This design was run with modified .lib files in place of the original ASAP7 PDK's. Gate delays, capacitances and power were changed (see the excerpt below), so these are not the results of the original ASAP7. The PDK's .lef, .gds and wire RC files are unchanged.

===== src/rtl/gb_cpu_instr_fetch_pkg.sv =====
// Shared types and constants for the instruction-boundary fetch stage:
// interrupt sources, vector base and the run/halt state encoding.
package gb_cpu_instr_fetch_pkg;

  typedef enum logic [2:0] {
    INT_VBLANK,
    INT_STAT,
    INT_TIMER,
    INT_SERIAL,
    INT_JOYPAD
  } int_src_t;

  typedef enum logic {
    FETCH_RUN,
    FETCH_HALT
  } fetch_state_t;

  localparam logic [7:0] INT_VECTOR_BASE = 8'h40;

  // Each interrupt source owns an 8-byte slot above the vector base.
  function automatic logic [7:0] int_vector(input logic [4:0] idx);
    return INT_VECTOR_BASE + {idx, 3'b000};
  endfunction

endpackage


===== src/rtl/gb_cpu_instr_fetch_int_priority.sv =====
// Fixed-priority interrupt resolver: bit 0 of pending is the highest priority.
module gb_cpu_int_priority #(
  parameter int unsigned NUM_INT = 5,
  parameter int unsigned IDX_W   = (NUM_INT > 1) ? $clog2(NUM_INT) : 1
) (
  input  logic [NUM_INT-1:0] pending,
  output logic               any_pend,
  output logic [IDX_W-1:0]   idx,
  output logic [NUM_INT-1:0] onehot
);

  always_comb begin
    any_pend = |pending;
    idx      = '0;
    onehot   = '0;
    // Walk from the lowest priority down so the last hit is the winner.
    for (int unsigned i = NUM_INT; i > 0; i--) begin
      if (pending[i-1]) begin
        idx    = IDX_W'(i - 1);
        onehot = NUM_INT'(1) << (i - 1);
      end
    end
  end

endmodule


===== src/rtl/gb_cpu_instr_fetch.sv =====
// Instruction-boundary stage: latches the next opcode, tracks CB prefix,
// IME and HALT, and injects the interrupt-dispatch pseudo-instruction.
module gb_cpu_instr_fetch
  import gb_cpu_instr_fetch_pkg::*;
#(
  parameter int unsigned NUM_INT      = 5,
  parameter logic [7:0]  RESET_OPCODE = 8'h00
) (
  input  logic               clk,
  input  logic               reset,
  input  logic               last_m_cycle_i,
  input  logic [7:0]         data_bus_i,
  input  logic               cb_prefix_i,
  input  logic               enable_interrupts,
  input  logic               enable_interrupts_imm,
  input  logic               disable_interrupts,
  input  logic               halt_req,
  input  logic [NUM_INT-1:0] int_flag,
  input  logic [NUM_INT-1:0] int_enable,
  output logic [7:0]         opcode_o,
  output logic               cb_prefix_o,
  output logic               int_dispatch_o,
  output logic [7:0]         int_vector_o,
  output logic [NUM_INT-1:0] int_ack_o,
  output logic               ime_o,
  output logic               halted_o
);

  localparam int unsigned IDX_W = (NUM_INT > 1) ? $clog2(NUM_INT) : 1;

  fetch_state_t       state;
  logic               any_pend;
  logic [IDX_W-1:0]   idx;
  logic [NUM_INT-1:0] onehot;
  logic               boundary;
  logic               take_int;
  logic               dispatch;
  logic               enter_halt;
  logic               ime_next;

  gb_cpu_int_priority #(
    .NUM_INT (NUM_INT),
    .IDX_W   (IDX_W)
  ) u_int_priority (
    .pending  (int_flag & int_enable),
    .any_pend (any_pend),
    .idx      (idx),
    .onehot   (onehot)
  );

  assign halted_o = (state == FETCH_HALT);

  // take_int only clears IME when it actually becomes a dispatch, so a
  // pending interrupt seen mid-instruction is not lost.
  always_comb begin
    boundary   = last_m_cycle_i && (state == FETCH_RUN);
    take_int   = any_pend && ime_o && !disable_interrupts && !cb_prefix_i;
    dispatch   = take_int && (boundary || (state == FETCH_HALT));
    enter_halt = boundary && halt_req && !any_pend;
    ime_next   = ime_o;
    if (dispatch)                             ime_next = 1'b0;
    else if (disable_interrupts)              ime_next = 1'b0;
    else if (enable_interrupts_imm)           ime_next = 1'b1;
    else if (enable_interrupts && boundary)   ime_next = 1'b1;
  end

  always_ff @(posedge clk) begin
    if (reset) begin
      state          <= FETCH_RUN;
      opcode_o       <= RESET_OPCODE;
      cb_prefix_o    <= 1'b0;
      int_dispatch_o <= 1'b0;
      int_vector_o   <= '0;
      int_ack_o      <= '0;
      ime_o          <= 1'b0;
    end else begin
      int_ack_o <= '0;
      ime_o     <= ime_next;
      if (dispatch) begin
        state          <= FETCH_RUN;
        int_dispatch_o <= 1'b1;
        int_vector_o   <= int_vector(5'(idx));
        int_ack_o      <= onehot;
        cb_prefix_o    <= 1'b0;
      end else if (enter_halt) begin
        state <= FETCH_HALT;
      end else if (boundary) begin
        opcode_o       <= data_bus_i;
        cb_prefix_o    <= cb_prefix_i;
        int_dispatch_o <= 1'b0;
      end else if ((state == FETCH_HALT) && any_pend) begin
        state          <= FETCH_RUN;
        opcode_o       <= data_bus_i;
        cb_prefix_o    <= 1'b0;
        int_dispatch_o <= 1'b0;
      end
    end
  end

endmodule

===== config.mk =====
export PLATFORM = asap7
export DESIGN_NAME = gb_cpu_instr_fetch
export DESIGN_NICKNAME = d
export VERILOG_FILES = /design/src/rtl/gb_cpu_instr_fetch_pkg.sv /design/src/rtl/gb_cpu_instr_fetch_int_priority.sv /design/src/rtl/gb_cpu_instr_fetch.sv
export SDC_FILE = /design/constraint.sdc
export NUM_CORES = 1
export LEC_CHECK = 0
export BUFFER_PORTS_ARGS = -buffer_cell BUFx4_ASAP7_75t_R
export CAP_MARGIN = 10
export CELL_PAD_IN_SITES_DETAIL_PLACEMENT = 1
export CELL_PAD_IN_SITES_GLOBAL_PLACEMENT = 2
export CORE_UTILIZATION = 31
export CORNER = TC
export CTS_BUF_LIST = BUFx4_ASAP7_75t_R
export CTS_CLUSTER_DIAMETER = 50
export DETAILED_ROUTE_END_ITERATION = 10
export GPL_TIMING_DRIVEN = 0
export PLACE_DENSITY_LB_ADDON = 0.1
export SETUP_SLACK_MARGIN = 10.0
export SYNTH_ARGS = -nofsm -noshare
export SYNTH_HDL_FRONTEND = slang
export SYNTH_SLANG_ARGS = --single-unit
export TC_NLDM_LIB_FILES = /design/modified/asap7sc7p5t_AO_RVT_TT_nldm_211120.lib /design/modified/asap7sc7p5t_INVBUF_RVT_TT_nldm_220122.lib /design/modified/asap7sc7p5t_OA_RVT_TT_nldm_211120.lib /design/modified/asap7sc7p5t_SIMPLE_RVT_TT_nldm_211120.lib /design/modified/asap7sc7p5t_SEQ_RVT_TT_nldm_220123.lib

===== constraint.sdc =====
# times in ps, capacitances in fF
create_clock -name clk -period 359 [get_ports clk]
set_input_delay 35.9 -clock clk [delete_from_list [all_inputs] [get_ports clk]]
set_output_delay 35.9 -clock clk [all_outputs]
set_load 10 [all_outputs]

===== asap7_excerpts/config.mk =====
# Some lines of asap7/config.mk
# A value set with ?= is a default, which the design's own settings replace.
export DONT_USE_CELLS          = *x1p*_ASAP7* *xp*_ASAP7*
export DONT_USE_CELLS          += SDF* ICG*
export IO_PLACER_H             ?= M4
export IO_PLACER_V             ?= M5
export PLACE_DENSITY ?= 0.60
export MIN_ROUTING_LAYER       ?= M2
export MIN_CLK_ROUTING_LAYER   ?= M4
export MAX_ROUTING_LAYER       ?= M7

===== asap7_excerpts/tech.lef =====
# Some lines of asap7/lef/asap7_tech_1x_201209.lef
LAYER M2
  TYPE ROUTING ;
  DIRECTION HORIZONTAL ;
  WIDTH 0.018 ;
  PITCH 0.045 0.036 ;
END M2
LAYER M3
  TYPE ROUTING ;
  DIRECTION VERTICAL ;
  PITCH 0.036 ;
  WIDTH 0.018 ;
END M3
LAYER M4
  TYPE ROUTING ;
  DIRECTION HORIZONTAL ;
  PITCH 0.048 ;
  WIDTH 0.024 ;
END M4
LAYER M5
  TYPE ROUTING ;
  DIRECTION VERTICAL ;
  PITCH 0.048 ;
  WIDTH 0.024 ;
END M5
LAYER M6
  TYPE ROUTING ;
  DIRECTION HORIZONTAL ;
  PITCH 0.064 ;
  WIDTH 0.032 ;
END M6
LAYER M7
  TYPE ROUTING ;
  DIRECTION VERTICAL ;
  PITCH 0.064 ;
  WIDTH 0.032 ;
  TYPE ROUTING ;
  DIRECTION VERTICAL ;
END M7
# Some lines of asap7/lef/asap7sc7p5t_28_R_1x_220121a.lef
SITE asap7sc7p5t
  CLASS CORE ;
  SIZE 0.054 BY 0.270 ;
END asap7sc7p5t

===== asap7_excerpts/setRC.tcl =====
# Some lines of asap7/setRC.tcl
# Resistance in kohm and capacitance in fF, per um of wire. Final timing uses extracted values instead.
set_layer_rc -layer M2 -resistance 4.62311E-02 -capacitance 1.84542E-01
set_layer_rc -layer M3 -resistance 3.63251E-02 -capacitance 1.53955E-01
set_layer_rc -layer M4 -resistance 2.03083E-02 -capacitance 1.89434E-01
set_layer_rc -layer M5 -resistance 1.93005E-02 -capacitance 1.71593E-01
set_layer_rc -layer M6 -resistance 1.18619E-02 -capacitance 1.76146E-01
set_layer_rc -layer M7 -resistance 1.25311E-02 -capacitance 1.47030E-01
set_wire_rc -signal -resistance 3.23151E-02 -capacitance 1.73323E-01
set_wire_rc -clock -resistance 5.13971E-02 -capacitance 1.44549E-01

===== asap7_excerpts/modified/cells.lib =====
/* Modified .lib (not the original ASAP7 values) */
/* Excerpt of the modified library that the flow read. It holds, for a selection of cell families,
   the type with the most total area after synthesis of the first run. It also covers part of the
   worst setup path after layout of the first run. Some of that path's arcs have their delay table,
   with only the index points near the path's slews and loads. Of an arc's conditions, only those
   that set its delay on the path are kept. The other tables are samples, cut to their first index
   points. All files have the units and conditions of the first. Other cells, attributes and tables
   are omitted. */
/* /design/modified/asap7sc7p5t_AO_RVT_TT_nldm_211120.lib (modified) */
library (asap7sc7p5t_AO_RVT_TT_nldm_211120) {
  delay_model : table_lookup;
  capacitive_load_unit (1,ff);
  leakage_power_unit : "1pW";
  time_unit : "1ps";
  voltage_unit : "1V";
  nom_voltage : 0.7;
  lu_table_template (delay_template_7x7_x1) {
    variable_1 : input_net_transition;
    variable_2 : total_output_net_capacitance;
  }
  power_lut_template (power_template_7x7_x1) {
    variable_1 : input_transition_time;
    variable_2 : total_output_net_capacitance;
  }
  cell (AO21x1_ASAP7_75t_R) {
    area : 0.08748;
    leakage_power () {
      value : 265.719;
    }
    pin (Y) {
      direction : output;
      function : "(A1 * A2) + (B)";
      max_capacitance : 46.08;
      timing () {
        related_pin : "B";
        timing_sense : positive_unate;
        timing_type : combinational;
        when : "(!A1 * A2)";
        cell_fall (delay_template_7x7_x1) {
          index_1 ("10, 20");
          index_2 ("1.44, 2.88, 5.76");
          values ( \
            "20.5901, 24.9062, 32.8419", \
            "22.6719, 26.9951, 34.9367" \
          );
        }
      }
      internal_power () {
        related_pin : "B";
        when : "(!A1 * !A2)";
        rise_power (power_template_7x7_x1) {
          index_1 ("5, 10, 20");
          index_2 ("0.72, 1.44");
          values ( \
            "0.075804, 0.0788445", \
            "0.072684, 0.0755528", \
            "0.069627, 0.0720448" \
          );
        }
      }
    }
    pin (A1) {
      direction : input;
      capacitance : 0.550465;
    }
    pin (A2) {
      direction : input;
      capacitance : 0.56432;
    }
    pin (B) {
      direction : input;
      capacitance : 0.56503;
    }
  }
}
/* /design/modified/asap7sc7p5t_INVBUF_RVT_TT_nldm_220122.lib (modified) */
library (asap7sc7p5t_INVBUF_RVT_TT_nldm_211120) {
  lu_table_template (delay_template_7x7_x1) {
    variable_1 : input_net_transition;
    variable_2 : total_output_net_capacitance;
  }
  power_lut_template (power_template_7x7_x1) {
    variable_1 : input_transition_time;
    variable_2 : total_output_net_capacitance;
  }
  cell (BUFx2_ASAP7_75t_R) {
    area : 0.0729;
    leakage_power () {
      value : 203.275;
    }
    pin (Y) {
      direction : output;
      function : "A";
      max_capacitance : 92.16;
      timing () {
        related_pin : "A";
        timing_sense : positive_unate;
        timing_type : combinational;
        cell_rise (delay_template_7x7_x1) {
          index_1 ("5, 10, 20");
          index_2 ("1.44, 2.88");
          values ( \
            "11.826, 14.1413", \
            "13.0674, 15.3341", \
            "15.3233, 17.6053" \
          );
        }
      }
    }
    pin (A) {
      direction : input;
      capacitance : 0.45948;
    }
  }
  cell (INVx1_ASAP7_75t_R) {
    area : 0.04374;
    leakage_power () {
      value : 112.549;
    }
    pin (Y) {
      direction : output;
      function : "!A";
      max_capacitance : 46.08;
      timing () {
        related_pin : "A";
        timing_sense : negative_unate;
        timing_type : combinational;
        cell_rise (delay_template_7x7_x1) {
          index_1 ("5, 10, 20");
          index_2 ("0.72, 1.44");
          values ( \
            "4.97315, 7.0857", \
            "6.26354, 8.36345", \
            "8.3471, 10.9934" \
          );
        }
      }
      internal_power () {
        related_pin : "A";
        rise_power (power_template_7x7_x1) {
          index_1 ("5, 10");
          index_2 ("0.72, 1.44, 2.88");
          values ( \
            "0.108203, 0.111034, 0.112946", \
            "0.103451, 0.106122, 0.10694" \
          );
        }
      }
    }
    pin (A) {
      direction : input;
      capacitance : 0.60133;
    }
  }
}
/* /design/modified/asap7sc7p5t_OA_RVT_TT_nldm_211120.lib (modified) */
library (asap7sc7p5t_OA_RVT_TT_nldm_211120) {
  lu_table_template (delay_template_7x7_x1) {
    variable_1 : input_net_transition;
    variable_2 : total_output_net_capacitance;
  }
  cell (OA211x2_ASAP7_75t_R) {
    area : 0.11664;
    leakage_power () {
      value : 334.321;
    }
    pin (Y) {
      direction : output;
      function : "(A1 * B * C) + (A2 * B * C)";
      max_capacitance : 92.16;
      timing () {
        related_pin : "A1";
        timing_sense : positive_unate;
        timing_type : combinational;
        cell_rise (delay_template_7x7_x1) {
          index_1 ("5, 10, 20");
          index_2 ("1.44, 2.88");
          values ( \
            "14.5876, 16.9091", \
            "15.3689, 17.6933", \
            "17.0851, 19.4011" \
          );
        }
      }
    }
    pin (A1) {
      direction : input;
      capacitance : 0.536901;
    }
    pin (A2) {
      direction : input;
      capacitance : 0.568599;
    }
    pin (B) {
      direction : input;
      capacitance : 0.433193;
    }
    pin (C) {
      direction : input;
      capacitance : 0.444899;
    }
  }
}
/* /design/modified/asap7sc7p5t_SIMPLE_RVT_TT_nldm_211120.lib (modified) */
library (asap7sc7p5t_SIMPLE_RVT_TT_nldm_211120) {
  lu_table_template (delay_template_7x7_x1) {
    variable_1 : input_net_transition;
    variable_2 : total_output_net_capacitance;
  }
  cell (AND3x1_ASAP7_75t_R) {
    area : 0.08748;
    leakage_power () {
      value : 165.246;
    }
    pin (Y) {
      direction : output;
      function : "(A * B * C)";
      max_capacitance : 46.08;
    }
    pin (A) {
      direction : input;
      capacitance : 0.524882;
    }
    pin (B) {
      direction : input;
      capacitance : 0.492183;
    }
    pin (C) {
      direction : input;
      capacitance : 0.491538;
    }
  }
  cell (AND4x1_ASAP7_75t_R) {
    area : 0.10206;
    pin (Y) {
      direction : output;
      function : "(A * B * C * D)";
      max_capacitance : 46.08;
      timing () {
        related_pin : "D";
        timing_sense : positive_unate;
        timing_type : combinational;
        cell_rise (delay_template_7x7_x1) {
          index_1 ("10, 20, 40");
          index_2 ("0.72, 1.44");
          values ( \
            "31.1068, 35.35", \
            "32.6965, 36.9328", \
            "35.3493, 39.6416" \
          );
        }
      }
    }
    pin (A) {
      direction : input;
      capacitance : 0.529212;
    }
    pin (B) {
      direction : input;
      capacitance : 0.491744;
    }
    pin (C) {
      direction : input;
      capacitance : 0.488881;
    }
    pin (D) {
      direction : input;
      capacitance : 0.505323;
    }
  }
  cell (NAND2x1_ASAP7_75t_R) {
    area : 0.08748;
    leakage_power () {
      value : 124.993;
    }
    pin (Y) {
      direction : output;
      function : "(!A) + (!B)";
      max_capacitance : 46.08;
      timing () {
        related_pin : "A";
        timing_sense : negative_unate;
        timing_type : combinational;
        cell_rise (delay_template_7x7_x1) {
          index_1 ("5, 10");
          index_2 ("0.72, 1.44, 2.88");
          values ( \
            "6.33003, 8.13819, 11.6649", \
            "7.37642, 9.24394, 12.7589" \
          );
        }
      }
    }
    pin (A) {
      direction : input;
      capacitance : 1.03969;
    }
    pin (B) {
      direction : input;
      capacitance : 1.03985;
    }
  }
  cell (NOR2x1_ASAP7_75t_R) {
    area : 0.08748;
    leakage_power () {
      value : 173.153;
    }
    pin (Y) {
      direction : output;
      function : "(!A * !B)";
      max_capacitance : 46.08;
      timing () {
        related_pin : "A";
        timing_sense : negative_unate;
        timing_type : combinational;
        cell_rise (delay_template_7x7_x1) {
          index_1 ("5, 10");
          index_2 ("0.72, 1.44, 2.88");
          values ( \
            "10.3507, 13.4797, 19.6439", \
            "12.0276, 15.1813, 21.3775" \
          );
        }
      }
    }
    pin (A) {
      direction : input;
      capacitance : 0.991346;
    }
    pin (B) {
      direction : input;
      capacitance : 1.00701;
    }
  }
  cell (OR3x1_ASAP7_75t_R) {
    area : 0.08748;
    leakage_power () {
      value : 187.694;
    }
    pin (Y) {
      direction : output;
      function : "(A) + (B) + (C)";
      max_capacitance : 46.08;
      timing () {
        related_pin : "A";
        timing_sense : positive_unate;
        timing_type : combinational;
        cell_fall (delay_template_7x7_x1) {
          index_1 ("20, 40, 80");
          index_2 ("1.44, 2.88");
          values ( \
            "23.9349, 28.1928", \
            "27.9333, 32.2372", \
            "33.8772, 38.3028" \
          );
        }
      }
    }
    pin (A) {
      direction : input;
      capacitance : 0.526443;
    }
    pin (B) {
      direction : input;
      capacitance : 0.492225;
    }
    pin (C) {
      direction : input;
      capacitance : 0.49248;
    }
  }
  cell (OR4x1_ASAP7_75t_R) {
    area : 0.10206;
    pin (Y) {
      direction : output;
      function : "(A) + (B) + (C) + (D)";
      max_capacitance : 46.08;
      timing () {
        related_pin : "C";
        timing_sense : positive_unate;
        timing_type : combinational;
        cell_fall (delay_template_7x7_x1) {
          index_1 ("10, 20, 40, 80");
          index_2 ("1.44, 2.88");
          values ( \
            "29.5868, 34.3437", \
            "31.0533, 35.7973", \
            "33.8219, 38.5582", \
            "38.2748, 43.196" \
          );
        }
      }
    }
    pin (A) {
      direction : input;
      capacitance : 0.530596;
    }
    pin (B) {
      direction : input;
      capacitance : 0.491151;
    }
    pin (C) {
      direction : input;
      capacitance : 0.487522;
    }
    pin (D) {
      direction : input;
      capacitance : 0.504836;
    }
  }
  cell (TIELOx1_ASAP7_75t_R) {
    area : 0.04374;
    leakage_power () {
      value : 3.0794;
    }
    pin (L) {
      direction : output;
      function : "0";
    }
  }
}
/* /design/modified/asap7sc7p5t_SEQ_RVT_TT_nldm_220123.lib (modified) */
library (asap7sc7p5t_SEQ_RVT_TT_nldm_220123) {
  lu_table_template (delay_template_7x7) {
    variable_1 : input_net_transition;
    variable_2 : total_output_net_capacitance;
  }
  power_lut_template (passive_power_template_7x1) {
    variable_1 : input_transition_time;
  }
  cell (DFFHQNx1_ASAP7_75t_R) {
    area : 0.2916;
    leakage_power () {
      value : 317.037;
    }
    pin (QN) {
      direction : output;
      function : "IQN";
      max_capacitance : 46.08;
      timing () {
        related_pin : "CLK";
        timing_sense : non_unate;
        timing_type : rising_edge;
        cell_fall (delay_template_7x7) {
          index_1 ("5, 10, 20");
          index_2 ("1.44, 2.88");
          values ( \
            "44.0473, 51.2821", \
            "45.5589, 52.7943", \
            "48.4063, 55.6402" \
          );
        }
      }
    }
    pin (CLK) {
      direction : input;
      capacitance : 0.43201;
      internal_power () {
        when : "(!D * !QN)";
        fall_power (passive_power_template_7x1) {
          index_1 ("5, 10, 20");
          values ( \
            "0.418901, 0.416396, 0.412089" \
          );
        }
      }
    }
    pin (D) {
      direction : input;
      capacitance : 0.508528;
    }
    ff (IQN,IQNN) {
      clocked_on : "CLK";
      next_state : "!D";
    }
  }
}

# results with the modified .lib
After elaboration in Yosys (flattened, before gate mapping)
Index checks and enable logic that the tools add are counted.
Widths: inputs -> output; s select.

storage, ports and cells
  input port bits = 26
  memories = 0
  output and inout port bits = 25
  ROM bits = 0
  bits in writable memories = 0
  word-level logic and storage cells = 68
  latch bits = 0
  flip-flop bits (word level) = 25

cells by class
  equality and inequality tests = 2
  reduce and logical (&&, ||, !) cells = 29
  shift-type cells = 0
  add/subtract/negate cells = 1
  $mul = 0
  magnitude comparators = 0
  bitwise operators = 4
  multiplexer cells = 21
  div/mod/pow operators = 0

operator list
  cell                 number
  $mux 3               6
  $mux 8               2
  $mux 1               10
  $reduce_or 5->1      2
  $logic_and 1x1->1    9
  $add 7x6->8 const A  1
  $reduce_and 2->1     3
  $reduce_bool 2->1    3
  $reduce_or 3->1      2
  $reduce_or 6->1      1
  $and 5x5->5          1
  $mux 5               1
  $mux 4               1
  $reduce_or 2->1      2
  $reduce_or 4->1      1
  $logic_not 1->1      3
  $not 1->1            3
  $reduce_and 3->1     1
  $reduce_bool 3->1    1
  $mux 2               1
  $ne 2x1->1 const B   1
  $ne 2x2->1 const B   1
  $logic_or 1x1->1     1

Longest topological paths before layout
Gate-level depths: netlist of the first run.

  depth after elaboration = 8
  gate-level depth with buffers = 6
  depth with buffers taken out = 5

By module
From an unflattened synthesis of the first run, not the netlist that was laid out.

unflattened totals
  cells, all modules = 132
  area total of the unflattened synthesis = 15.601 um^2

by module, submodules not included
  module               seq. area each (um^2)  area an instance (um^2)  instances  cells an instance
  gb_cpu_instr_fetch   6.124                  14.230                   1          116
  gb_cpu_int_priority  0.000                  1.371                    1          16

Least setup slack after synthesis of the first run
No wires, ideal clock.

  path kind = input-to-reg
  from = in int_enable[2]
  to = reg int_dispatch_o
  data required time = 341.5 ps
  stages on the path = 6
  slack = 162.9 ps
  library setup time = 17.5 ps
  arrival time = 178.6 ps
  path buffers = 1
  path through = AO222x2 > AO221x1 > AO21x1 > BUFx6f > NAND2x2 > AND3x2

on the way
  longest elaborated chain between the ends = 8
  elaborated cells on any way between the ends = 13
  those cells by class = eq/ne: 1; mux: 1; bitwise: 1; reduce/logical: 10

RTL lines
  element                                                           RTL line                               source
  start, declared                                                   gb_cpu_instr_fetch.sv:19               input logic [NUM_INT-1:0] int_enable,
  $and 5x5->5 *                                                     gb_cpu_instr_fetch.sv:45               .pending (int_flag & int_enable),
  $reduce_or 5->1 *                                                 gb_cpu_instr_fetch_int_priority.sv:13  any_pend = |pending;
  $logic_and 1x1->1 (3 in series)                                   gb_cpu_instr_fetch.sv:57               take_int = any_pend && ime_o && !disable_interrupts && !cb_prefix_i;
  $logic_and 1x1->1                                                 gb_cpu_instr_fetch.sv:58               dispatch = take_int && (boundary || (state == FETCH_HALT));
  $ne 2x2->1 (no source line) or $reduce_bool 3->1 (tied branches)  -
  $reduce_and 2->1 (no source line)                                 -
  end signal, assigned                                              gb_cpu_instr_fetch.sv:72               int_dispatch_o <= 1'b0;
  end signal, assigned                                              gb_cpu_instr_fetch.sv:81               int_dispatch_o <= 1'b1;
  end signal, assigned                                              gb_cpu_instr_fetch.sv:90               int_dispatch_o <= 1'b0;
  end, declared                                                     gb_cpu_instr_fetch.sv:22               output logic int_dispatch_o,

Every way passes the cells marked *; elsewhere a longest branch is shown, timed or not.
A chain may end at the register's enable or synchronous reset.

Final worst setup path of the first run
  from = reg ime_o
  to = reg int_ack_o[3]

on the way
  longest elaborated chain between the ends = 6

RTL lines
  element                           RTL line                  source
  start, declared                   gb_cpu_instr_fetch.sv:25  output logic ime_o,
  start signal, assigned            gb_cpu_instr_fetch.sv:78  ime_o <= ime_next;
  $logic_and 1x1->1 (3 in series)   gb_cpu_instr_fetch.sv:57
  $logic_and 1x1->1                 gb_cpu_instr_fetch.sv:58
  $not 1->1 (no source line)        -
  $reduce_or 5->1 (no source line)  -
  end signal, assigned              gb_cpu_instr_fetch.sv:83  int_ack_o <= onehot;
  end, declared                     gb_cpu_instr_fetch.sv:24  output logic [NUM_INT-1:0] int_ack_o,

No other way between the ends.

The excerpt's cells in the synthesized netlist of the first run
instances and area
  cell type                      number  area of all instances (um^2)
  DFFHQNx1                       21      6.124
  AO21x1                         14      1.225
  INVx1                          26      1.137
  OA211x2                        9       1.050
  BUFx2                          7       0.510
  AND3x1                         5       0.437
  NAND2x1                        4       0.350
  AND4x1                         2       0.204
  NOR2x1                         2       0.175
  OR3x1                          2       0.175
  OR4x1                          1       0.102
  TIELOx1                        1       0.044
  types not in the excerpt (14)  21      2.624
  all cells                      115     14.157

Worst setup path after layout of the first run, arc by arc
With extracted wires. A load is pins plus wire; the timer also models wire resistance, so a delay can differ from the table's value at that load.

launch
  path kind = reg-to-reg
  launch clock arrival = 35.3 ps

arcs
  cell type  timing arc  transitions   input wire delay (ps)  input slew (ps)  fanout  output load (fF)  arc delay (ps)  output arrival (ps)
  DFFHQNx1   CLK to QN   rise to fall  0.0                    16.4             2       1.50              47.6            82.9
  OR3x1      A to Y      fall to fall  0.1                    22.2             2       2.04              26.1            109.1
  AO21x1     B to Y      fall to fall  0.2                    15.5             4       3.15              26.7            136.0
  OR4x1      C to Y      fall to fall  0.1                    21.7             3       2.46              34.5            170.7
  AOI21x1    B to Y      fall to rise  0.2                    19.3             2       1.36              14.2            185.0
  AND4x1     D to Y      rise to rise  0.2                    16.8             1       0.59              31.4            216.6

end of the path
  arrival time = 216.6 ps
  data required time = 385.2 ps
  slack = 168.5 ps

# results with the modified .lib
==> results of run 1 <==
-- cell families after synthesis --
kind of cell    count (synthesis)
buf+inv                        34
flops                          21
other cells                     1
simple gates                   22
compound gates                 37
-- sequential cells by signal, summed over array words and instances, names as in the netlist --
signal and count:
ime_o 1, int_vector_o 4, int_ack_o 5, halted_o 1, opcode_o 8, cb_prefix_o 1
int_dispatch_o 1
-- area by class of cell --
| cell class | count | area, sq um |
|---|---|---|
| fill | 322 | 22.61 |
| clock buffer | 3 | 0.3062 |
| buffer | 8 | 0.6561 |
| tap | 48 | 1.400 |
| inverter | 26 | 1.137 |
| sequential | 21 | 6.124 |
| tie | 4 | 0.1750 |
| multi-input combinational | 59 | 6.197 |
| timing repair buffer | 46 | 4.695 |
| clock inverter | 1 | 0.08748 |
-- synth_stat cells (all sizes together) --
| cell | n |
|---|---|
| OR4 | 1 |
| OA211 | 9 |
| TIELO | 1 |
| OR3 | 2 |
| AO32 | 1 |
| AOI22 | 2 |
| AND4 | 2 |
| NAND2 | 5 |
| AND3 | 6 |
| BUF | 8 |
| AND5 | 2 |
| AO222 | 1 |
| AOI21 | 4 |
| AO221 | 1 |
| AO21 | 14 |
| AO22 | 2 |
| OAI22 | 1 |
| OAI21 | 1 |
| AND2 | 2 |
| OA21 | 1 |
| NOR2 | 2 |
| DFFHQN | 21 |
| INV | 26 |
-- power by group through the flow --
stage          registers [mW]  logic (mW)  clock network (mW)
6_report               0.0550      0.0475              0.0356
5_1_grt                0.0550      0.0495              0.0379
4_1_cts                0.0550      0.0479              0.0363
3_5_place_dp           0.0567      0.0477                   0
3_3_place_gp           0.0567      0.0472                   0
2_1_floorplan          0.0566      0.0319                   0
-- final timing paths --
kind,from,to,slack [ps],cells after the start
setup / recovery,ime_o$_SDFFE_PP0P_,int_ack_o[3]$_SDFF_PP0_,169,5
hold / removal,reset,halted_o$_SDFFE_PP0P_,14,2
setup reg to reg,ime_o$_SDFFE_PP0P_,int_ack_o[3]$_SDFF_PP0_,169,5
hold reg to reg,int_vector_o[4]$_SDFFE_PP0P_,int_vector_o[4]$_SDFFE_PP0P_,41,1
-- worst register-to-register path: cells and delay by family (launching register included) --
family             cells  stage delay (ps)
AOI/OAI and AO/OA      2               41
DFF                    1               48
and+or+nand+nor        3               92
-- metal layers --
layer  up-vias  GRT usage, %  wire length (microns)
M1         489             -                      -
M2         610         11.75                    128
M3          66         9.660                    138
M4          30         2.145                     29
M5           0         3.760                     33
M6           0             0                      0
M7           -             0                      0
-- through the flow --
stage	std cells	utilization [%]	total power [mW]	area [sq um]	worst slack [ps]
after detailed placement	212	46.98	0.1044	20.38	132.0
after CTS	216	47.88	0.1392	20.78	167.9
after global placement	212	46.98	0.1039	20.38	133.5
final	216	47.88	0.1381	20.78	168.5
after global routing	216	47.88	0.1424	20.78	162.4
after floorplan	118	-	0.08850	14.29	162.9
-- cell usage in the layout, fill, tap and decap left out, types with 2 or more instances in the layout --
cell      instances
AO21x1           14
OR3x1             2
NAND2x1           4
INVx1            26
OA211x2           9
AND5x1            2
AOI21x1           4
AO22x1            2
AND2x2            2
NOR2x1            2
BUFx2             7
AND3x1            5
AND4x1            2
DFFHQNx1         21
BUFx4            49
TIELOx1           4
AOI22x1           2
==> results.py, run 1 <==
metrics = {
    "timing": {
        "setup_viol": 0,
        "max_freq_mhz": 5251,
        "worst_pin_slew_ps": 32.05,
        "relSlewSlack_pct": 89.99,
        "finalSetupTns_ps": 0,
        "hold_ws_ps": 13.94,
        "fin_crit_sh_pct": 53.05,
        "hold_violations": 0,
        "fin_crit_ps": 190.5,
        "final_max_slew_viol_count": 0,
        "rsz0062_at_grt": "false",
        "finalClockSkew_ps": 1.749,
    },
    "power": {
        "clock_power_share_pct": 25.8,
        "ir_drop_uv": 1253,
        "p_leak_nw": 31.40,
        "p_sw_share_pct": 38.16,
        "internal-power_uw": 85.36,
        "pwr-share-seq_pct": 39.8,
        "power.density_mw_per_mm2": 6646,
        "switchingPower_uw": 52.69,
        "combPwrFrac_pct": 34.4,
    },
    "floorplan": {
        "ios": 51,
        "fp-row-count": 24,
        "die_area_sq_um": 76.69,
        "die_x_microns": 8.757,
        "dieHeight_microns": 8.757,
        "coreArea_sq_um": 43.39,
        "start_util_pct": 32.63,
    },
    "synthesis": {
        "ys_top_cells_by_area": "DFFHQNx1 (43%), AO21x1 (8.7%), INVx1 (8.0%)",
        "yosysSeqAreaShare_pct": 43.25,
        "synth_compound_area_share_pct": 28.94,
        "synth_cell_types": 26,
        "ys.warnings.count": 1,
        "synth_area_sq_um": 14.16,
        "netlist_instances": 115,
        "synth_comb_area_leader": "compound AO/OA/AOI/OAI gates",
        "synth_top_area_share_pct": 43.25,
        "synth-seq-cells": 21,
        "syn-mean-instance-area_sq_um": 0.1231,
        "synth_xor_area_share_pct": 0,
        "synth_fa_ha_area_share_pct": 0,
        "synth_top_area_cell": "DFFHQNx1",
        "yosys.area_share.simple_pct": 14.83,
    },
    "detailed_routing": {
        "wire_per_inst_microns": 1.528,
        "firstDrtPassIters": 4,
        "viasPerCell": 5.532,
        "ant_nets": 0,
        "first_iter_violations": 24,
        "drcViolationCount": 0,
        "vias": 1195,
        "drt_wl_total_microns": 330,
    },
    "setup_path": {
        "worstPathArrival_ps": 217,
        "crit_path_end_kind": "register",
        "crit_required_ps": 385,
        "cp_slowest_cell": "DFFHQNx1",
        "max_stage_delay_ps": 48,
        "critPathTopFamily": "simple AND/OR/NAND/NOR gates",
        "crit_fanout": 4,
        "crit_chain": "OR3x1, AO21x1, OR4x1, AOI21x1, AND4x1",
        "critPathKind": "register to register",
        "path_buf_inv": 0,
        "critPathLaunchType": "register",
    },
    "finish": {
        "antenna_cells": 0,
        "drive_gt1_share_pct": 43.45,
        "area_delta_synth_final_pct": 46.76,
        "final_nets": 195,
    },
    "job": {
        "maxCapViolCount": 0,
    },
    "clock_network": {
        "clock_sinks": 21,
        "cts_made_buffers": 3,
        "clk_latency_ps": 35,
        "hold_buffers": 0,
        "ctsRootBufferMaster": "BUFx4",
        "cts_tree": "built",
        "h-tree-depth": 1,
        "cts_buffer_depth": 2,
        "clkTransAtPathRegs_ps": 17,
        "post_cts_resized": 0,
        "post-cts-setup-buffers": 0,
    },
    "hold_path": {
        "hp-class": "primary input to register",
    },
    "placement": {
        "io_buffer_count": 46,
        "hpwl_microns": 279.4,
        "gp_congestion": 0.4855,
    },
    "global_routing": {
        "grt_max_degree": 14,
        "grt_pass1_wl_microns": 543,
        "first_global_vias": 1242,
        "grt_usage_pct": 5.522,
        "overflow": 0,
    },
    "run_status": {
        "outcome": "complete, no violations",
    },
}
No activity file was read; power rests on OpenSTA's default activity.
==> inputs of run 2 (changes only) <==
--- a/config.mk
+++ b/config.mk
@@ -5,11 +5,12 @@
 export SDC_FILE = /design/constraint.sdc
 export NUM_CORES = 1
 export LEC_CHECK = 0
+export ABC_AREA = 1
 export BUFFER_PORTS_ARGS = -buffer_cell BUFx4_ASAP7_75t_R
 export CAP_MARGIN = 10
 export CELL_PAD_IN_SITES_DETAIL_PLACEMENT = 1
 export CELL_PAD_IN_SITES_GLOBAL_PLACEMENT = 2
-export CORE_UTILIZATION = 31
+export CORE_UTILIZATION = 30
 export CORNER = TC
 export CTS_BUF_LIST = BUFx4_ASAP7_75t_R
 export CTS_CLUSTER_DIAMETER = 50
==> constraint.sdc (replaced) <==
# times in ps, capacitances in fF
create_clock -name clk -period 190 [get_ports clk]
set_input_delay 19 -clock clk [delete_from_list [all_inputs] [get_ports clk]]
set_output_delay 19 -clock clk [all_outputs]
set_load 10 [all_outputs]
# results with the modified .lib
==> run 2 against run 1 <==
Critical path depth increased by 3. Clock skew increased by 0.27 ps. Global-route usage decreased by 0.65 points. Critical endpoint is now cb_prefix_o$_SDFFE_PP0P_. Highest routed layer unchanged. Critical path type unchanged.
==> results.py, run 2 <==
metrics = {
    "clock_network": {
        "clk_latency_ps": 35,
        "cts_made_buffers": 3,
        "clock_sinks": 21,
        "post-cts-setup-buffers": 0,
        "ctsRootBufferMaster": "BUFx4",
        "cts_tree": "built",
        "clkTransAtPathRegs_ps": 16,
        "h-tree-depth": 1,
        "cts_buffer_depth": 2,
    },
    "timing": {
        "worst_pin_slew_ps": 49.62,
        "relSlewSlack_pct": 84.49,
        "hold_violations": 0,
        "max_freq_mhz": 6478,
        "fin_crit_sh_pct": 81.25,
        "finalSetupTns_ps": 0,
        "finalClockSkew_ps": 2.022,
        "setup_viol": 0,
        "rsz0062_at_grt": "false",
        "final_max_slew_viol_count": 0,
        "fin_crit_ps": 154.4,
    },
    "synthesis": {
        "synth-seq-cells": 21,
        "synth.most_common_cell": "INVx1",
        "yosysSeqAreaShare_pct": 36.21,
        "dominantRegCellSynth": "DFFHQNx1",
        "synth_commonest_cells": "INVx1 (34), DFFHQNx1 (21), NAND3x1 (12)",
        "synth_top_area_cell": "DFFHQNx1",
        "synth_top_area_share_pct": 36.21,
        "netlist_instances": 139,
        "ys.warnings.count": 1,
        "ys_top_cells_by_area": "DFFHQNx1 (36%), NAND3x1 (11%), INVx1 (8.8%)",
        "synth-async-reset-ratio_pct": 0,
        "synth_cell_types": 22,
        "syn-mean-instance-area_sq_um": 0.1217,
        "synth_area_sq_um": 16.91,
    },
    "power": {
        "power.density_mw_per_mm2": 10590,
        "p_leak_nw": 35.62,
        "combPwrFrac_pct": 32.4,
        "internal-power_uw": 158.2,
        "clock_power_share_pct": 27.4,
        "p_sw_share_pct": 37.19,
        "ir_drop_uv": 2185,
        "switchingPower_uw": 93.67,
        "pwr-share-seq_pct": 40.2,
    },
    "floorplan": {
        "die_x_microns": 9.508,
        "die_area_sq_um": 90.40,
        "ios": 51,
        "fp-row-count": 27,
        "dieHeight_microns": 9.508,
        "coreArea_sq_um": 54.33,
        "start_util_pct": 31.13,
    },
    "finish": {
        "area_delta_synth_final_pct": 40.69,
        "finalInstanceArea_sq_um": 23.79,
        "regMostFlops": "opcode_o",
        "final_nets": 220,
        "antenna_cells": 0,
        "largest_register_ffs": 8,
        "drive_gt1_share_pct": 40.93,
        "layout_common_cells": "BUFx4 (50), INVx1 (34), DFFHQNx1 (21), NAND3x1 (12), NAND2x1 (11)",
        "fillers": 380,
        "largestRegisters": "opcode_o (8), int_ack_o (5), int_vector_o (4)",
        "seqCellArea_sq_um": 6.124,
        "multi_input_area_sq_um": 7.946,
        "final_common_cell": "BUFx4",
    },
    "setup_path": {
        "path_buf_inv": 4,
        "critPathLaunchType": "register",
        "max_stage_delay_ps": 52,
        "crit_fanout": 10,
        "crit_required_ps": 217,
        "crit_path_end_kind": "register",
        "cp_slowest_cell": "DFFHQNx1",
        "ff2ff_path_depth": 8,
        "critPathTopFamily": "flip-flops",
        "critPathKind": "register to register",
        "worstPathArrival_ps": 182,
        "crit_chain": "INVx2, OR2x2, INVx1, OAI21x1, BUFx6f, OR2x2, INVx1, OA21x2",
        "cp.depth": 8,
    },
    "global_routing": {
        "m2_usage_pct": 8.624,
        "grt_pass1_wl_microns": 550,
        "first_global_vias": 1338,
        "use_m3_pct": 10.25,
        "grt_max_degree": 12,
        "overflow": 0,
        "m4_usage_pct": 2.756,
        "grt_usage_pct": 4.875,
        "busiest_layer": "M3",
    },
    "detailed_routing": {
        "first_iter_violations": 16,
        "viasPerCell": 4.749,
        "vias": 1173,
        "wire_per_inst_microns": 1.344,
        "firstDrtPassIters": 3,
        "drcViolationCount": 0,
        "ant_nets": 0,
        "drt_wl_total_microns": 332,
    },
    "run_status": {
        "outcome": "complete, no violations",
    },
    "placement": {
        "dpl-instance-area_sq_um": 23.31,
        "hpwl_microns": 284.4,
        "io_buffer_count": 46,
        "gp_congestion": 0.5080,
    },
    "hold_path": {
        "min_path_cells": 3,
        "hp-class": "primary input to register",
    },
    "job": {
        "maxCapViolCount": 0,
    },
}
run 2: changes by cell type after synthesis, sizes merged, moves of 4 or more:
| cell | previous run | this run |
|---|---|---|
| INV | 26 | 43 |
| NAND3 | 0 | 13 |
| AO21 | 14 | 2 |
| NAND2 | 5 | 16 |
| OA211 | 9 | 0 |
| OAI21 | 1 | 10 |
| AND3 | 6 | 0 |
| AOI21 | 4 | 9 |
| OR3 | 2 | 6 |
run 2: stage by stage:
step / utilization, % / total power, mW / instances / hold slack [ps] / worst slack, ps
6_report: 43.80 / 0.2519 / 247 / 2.543 / 35.62
5_1_grt: 43.80 / 0.2608 / 247 / 2.351 / 29.84
4_1_cts: 43.80 / 0.2546 / 247 / 2.549 / 34.89
3_5_place_dp: 42.91 / 0.1864 / 242 / 39.11 / 32.97
3_3_place_gp: 42.91 / 0.1856 / 242 / 38.92 / 34.16
2_1_floorplan: - / 0.1615 / 142 / 22.10 / 25.71
run 2: worst min-delay path: stages:
cell     delay [ps]
BUFx4            15
NAND3x1           8
AOI21x1           7
run 2: area by class of cell:
type | count | share of cell area [%]
plain buffers | 7 | 3.248
multi-input cells | 67 | 33.39
flip-flops and latches | 21 | 25.74
well taps | 54 | 6.618
repair buffers | 47 | 20.04
inverters | 43 | 8.517
clock buffers | 4 | 1.716
tie cells | 4 | 0.7353
run 2: cells by family (layout without fill, tap and decap cells):
logic type / count (synthesis) / after routing / share of synthesized area [%]
buf+inv: 50 / 101 / 16.55
simple gates: 44 / 44 / 31.64
compound gates: 23 / 23 / 15.34
flops: 21 / 21 / 36.21
other cells: 1 / 4 / 0.2586
run 2: final timing paths:
path,start,end,slack (ps)
worst max-delay path,halted_o$_SDFFE_PP0P_,cb_prefix_o$_SDFFE_PP0P_,36
worst max register to register,halted_o$_SDFFE_PP0P_,cb_prefix_o$_SDFFE_PP0P_,36
worst min register to register,opcode_o[7]$_SDFFE_PP0P_,opcode_o[7]$_SDFFE_PP0P_,48
worst min-delay path,data_bus_i[1],opcode_o[1]$_SDFFE_PP0P_,3
run 2: timing repair:
item,in CTS,in global routing
gates resized for setup,0,0
endpoints found under the hold margin,1,0
hold buffers,1,0
setup endpoints to repair,0,0
run 2: per-layer routing:
layer / vias up / wire length (microns) / share of wire, %
M7: - / 0 / 0
M6: 0 / 0 / 0
M5: 0 / 21 / 6.3
M4: 28 / 33 / 9.9
M3: 57 / 159 / 48
M2: 576 / 118 / 36
M1: 512 / - / -
run 2: power groups by stage:
stage	combinational, mW	clock, mW	sequential [mW]
floorplan	0.0572	0	0.104
global placement	0.0812	0	0.104
finish	0.0815	0.0691	0.101
detailed placement	0.0820	0	0.104
global route	0.0851	0.0744	0.101
CTS	0.0823	0.0709	0.101
==> inputs of run 3 (changes only) <==
==> constraint.sdc (replaced) <==
# times in ps, capacitances in fF
create_clock -name clk -period 155 [get_ports clk]
set_input_delay 15.5 -clock clk [delete_from_list [all_inputs] [get_ports clk]]
set_output_delay 15.5 -clock clk [all_outputs]
set_load 10 [all_outputs]
# results with the modified .lib
==> run 3 against run 2 <==
Via count rose by 9.3%. Global-route usage up 0.21 points. Worst hold slack worse by 1.3 ps. Flip-flop and latch count unchanged. Worst setup slack got worse by 30 ps. Final area increased by 10%. Register-to-register slack got worse by 30 ps. First-iteration DRC count decreased by 75%. Sequential share of layout area decreased by 2.4 points. Critical path type unchanged. Critical endpoint is now int_vector_o[3]$_SDFFE_PP0P_. Largest cell class unchanged.
==> results.py, run 3 (synthesis results as in run 2) <==
metrics = {
    "placement": {
        "io_buffer_count": 46,
        "dpl-instance-area_sq_um": 23.36,
        "gp_congestion": 0.5004,
        "hpwl_microns": 276.5,
    },
    "timing": {
        "worst_pin_slew_ps": 47.90,
        "finalClockSkew_ps": 1.301,
        "hold_violations": 0,
        "finalSetupTns_ps": 0,
        "final_max_slew_viol_count": 0,
        "max_freq_mhz": 6685,
        "relSlewSlack_pct": 85.03,
        "hold_ws_ps": 1.207,
        "fin_crit_sh_pct": 96.51,
        "setup_viol": 0,
        "fin_crit_ps": 149.6,
        "rsz0062_at_grt": "true",
    },
    "power": {
        "ir_drop_uv": 2912,
        "total_power_uw": 321.0,
        "p_leak_nw": 41.54,
        "power.density_mw_per_mm2": 12250,
    },
    "global_routing": {
        "grt_pass1_wl_microns": 580,
        "grt_usage_pct": 5.086,
        "first_global_vias": 1425,
        "grt_max_degree": 12,
        "overflow": 0,
    },
    "setup_path": {
        "cp_slowest_cell": "DFFHQNx1",
        "critPathLaunchType": "register",
        "path_buf_inv": 2,
        "worstPathArrival_ps": 174,
        "crit_chain": "NAND2x1, NAND3x1, INVx2, NAND2x2, BUFx12f, OR3x1, AOI21x1",
        "crit_required_ps": 179,
        "crit_path_end_kind": "register",
        "crit_fanout": 5,
        "critPathKind": "register to register",
        "max_stage_delay_ps": 54,
        "critPathTopFamily": "flip-flops",
    },
    "detailed_routing": {
        "viasPerCell": 4.801,
        "first_iter_violations": 4,
        "ant_nets": 0,
        "vias": 1282,
        "drt_wl_total_microns": 348,
        "drcViolationCount": 0,
        "wire_per_inst_microns": 1.303,
        "firstDrtPassIters": 3,
    },
    "finish": {
        "antenna_cells": 0,
        "final_common_cell": "BUFx4",
        "area_delta_synth_final_pct": 54.91,
        "finalInstanceArea_sq_um": 26.20,
        "drive_gt1_share_pct": 47.89,
        "largestRegisters": "opcode_o (8), int_ack_o (5), int_vector_o (4)",
        "layout_common_cells": "BUFx4 (51), INVx1 (33), DFFHQNx1 (21), BUFx2 (12), NAND2x1 (11)",
        "largest_register_ffs": 8,
        "final_nets": 240,
        "fin_util_pct": 48.23,
        "regMostFlops": "opcode_o",
    },
    "clock_network": {
        "h-tree-depth": 1,
        "cts_made_buffers": 3,
        "ctsRootBufferMaster": "BUFx4",
        "clk_latency_ps": 34,
        "cts_tree": "built",
        "clkTransAtPathRegs_ps": 15,
        "cts_buffer_depth": 2,
        "clock_sinks": 21,
    },
    "job": {
        "maxCapViolCount": 0,
    },
    "run_status": {
        "outcome": "complete, no violations",
    },
    "floorplan": {
        "ios": 51,
        "start_util_pct": 31.13,
        "die_x_microns": 9.508,
        "dieHeight_microns": 9.508,
        "die_area_sq_um": 90.40,
        "fp-row-count": 27,
        "coreArea_sq_um": 54.33,
    },
    "hold_path": {
        "hp-class": "primary input to register",
    },
}
==> run 3: power breakdown <==
part	total [mW]	switching (mW)	internal, mW
combinational	0.113	0.0712	0.0421
clock	0.0833	0.0450	0.0383
sequential	0.124	0.00177	0.123
==> run 3: layout make-up <==
| cell class | count | area, sq um |
|---|---|---|
| repair buffers | 66 | 6.765 |
| inverters | 43 | 2.114 |
| well taps | 54 | 1.575 |
| repair inverters | 1 | 0.05832 |
| tie cells | 4 | 0.1750 |
| clock buffers | 4 | 0.4082 |
| plain buffers | 7 | 0.7727 |
| fillers | 389 | 28.12 |
| flip-flops and latches | 21 | 6.124 |
| multi-input cells | 67 | 8.209 |
==> run 3: tightest hold or removal path, delay by kind of cell <==
kind                   cells  cell delay, ps
buffers and inverters      1              16
and+or+nand+nor            2              16
==> run 3: what timing repair did <==
item,CTS,global route
setup buffers,10,2
hold buffers,6,1
resized for setup,4,3
cloned,1,1
pin swaps,12,5
hold endpoints to repair,6,1
setup endpoints to repair,16,16
==> run 3: path summary, 6_finish.rpt <==
path                           startpoint                            to  slack (ps)  cells past startpoint
max                 halted_o$_SDFFE_PP0P_  int_vector_o[3]$_SDFFE_PP0P_           5                      7
min reg2reg  int_vector_o[4]$_SDFFE_PP0P_  int_vector_o[4]$_SDFFE_PP0P_          48                      3
max reg2reg         halted_o$_SDFFE_PP0P_  int_vector_o[3]$_SDFFE_PP0P_           5                      7
min                         int_enable[2]       int_ack_o[2]$_SDFF_PP0_           1                      3
==> run 3: through the flow <==
step / cells / setup WS (ps)
floorplan: 142 / -4.154
global placement: 242 / -4.348
detailed placement: 242 / -4.369
CTS: 263 / 4.830
global route: 267 / 1.452
finish: 267 / 5.407
==> run 3: metal layers <==
metal | GRT usage, % | vias to the layer above | part of all wire [%] | wire, microns
M6 | 0 | 0 | 0 | 0
M5 | 2.687 | 0 | 6.6 | 23
M1 | - | 551 | - | -
M2 | 9.293 | 636 | 36 | 127
M7 | 0 | - | 0 | 0
M3 | 10.29 | 67 | 47 | 163
M4 | 2.664 | 28 | 9.8 | 34
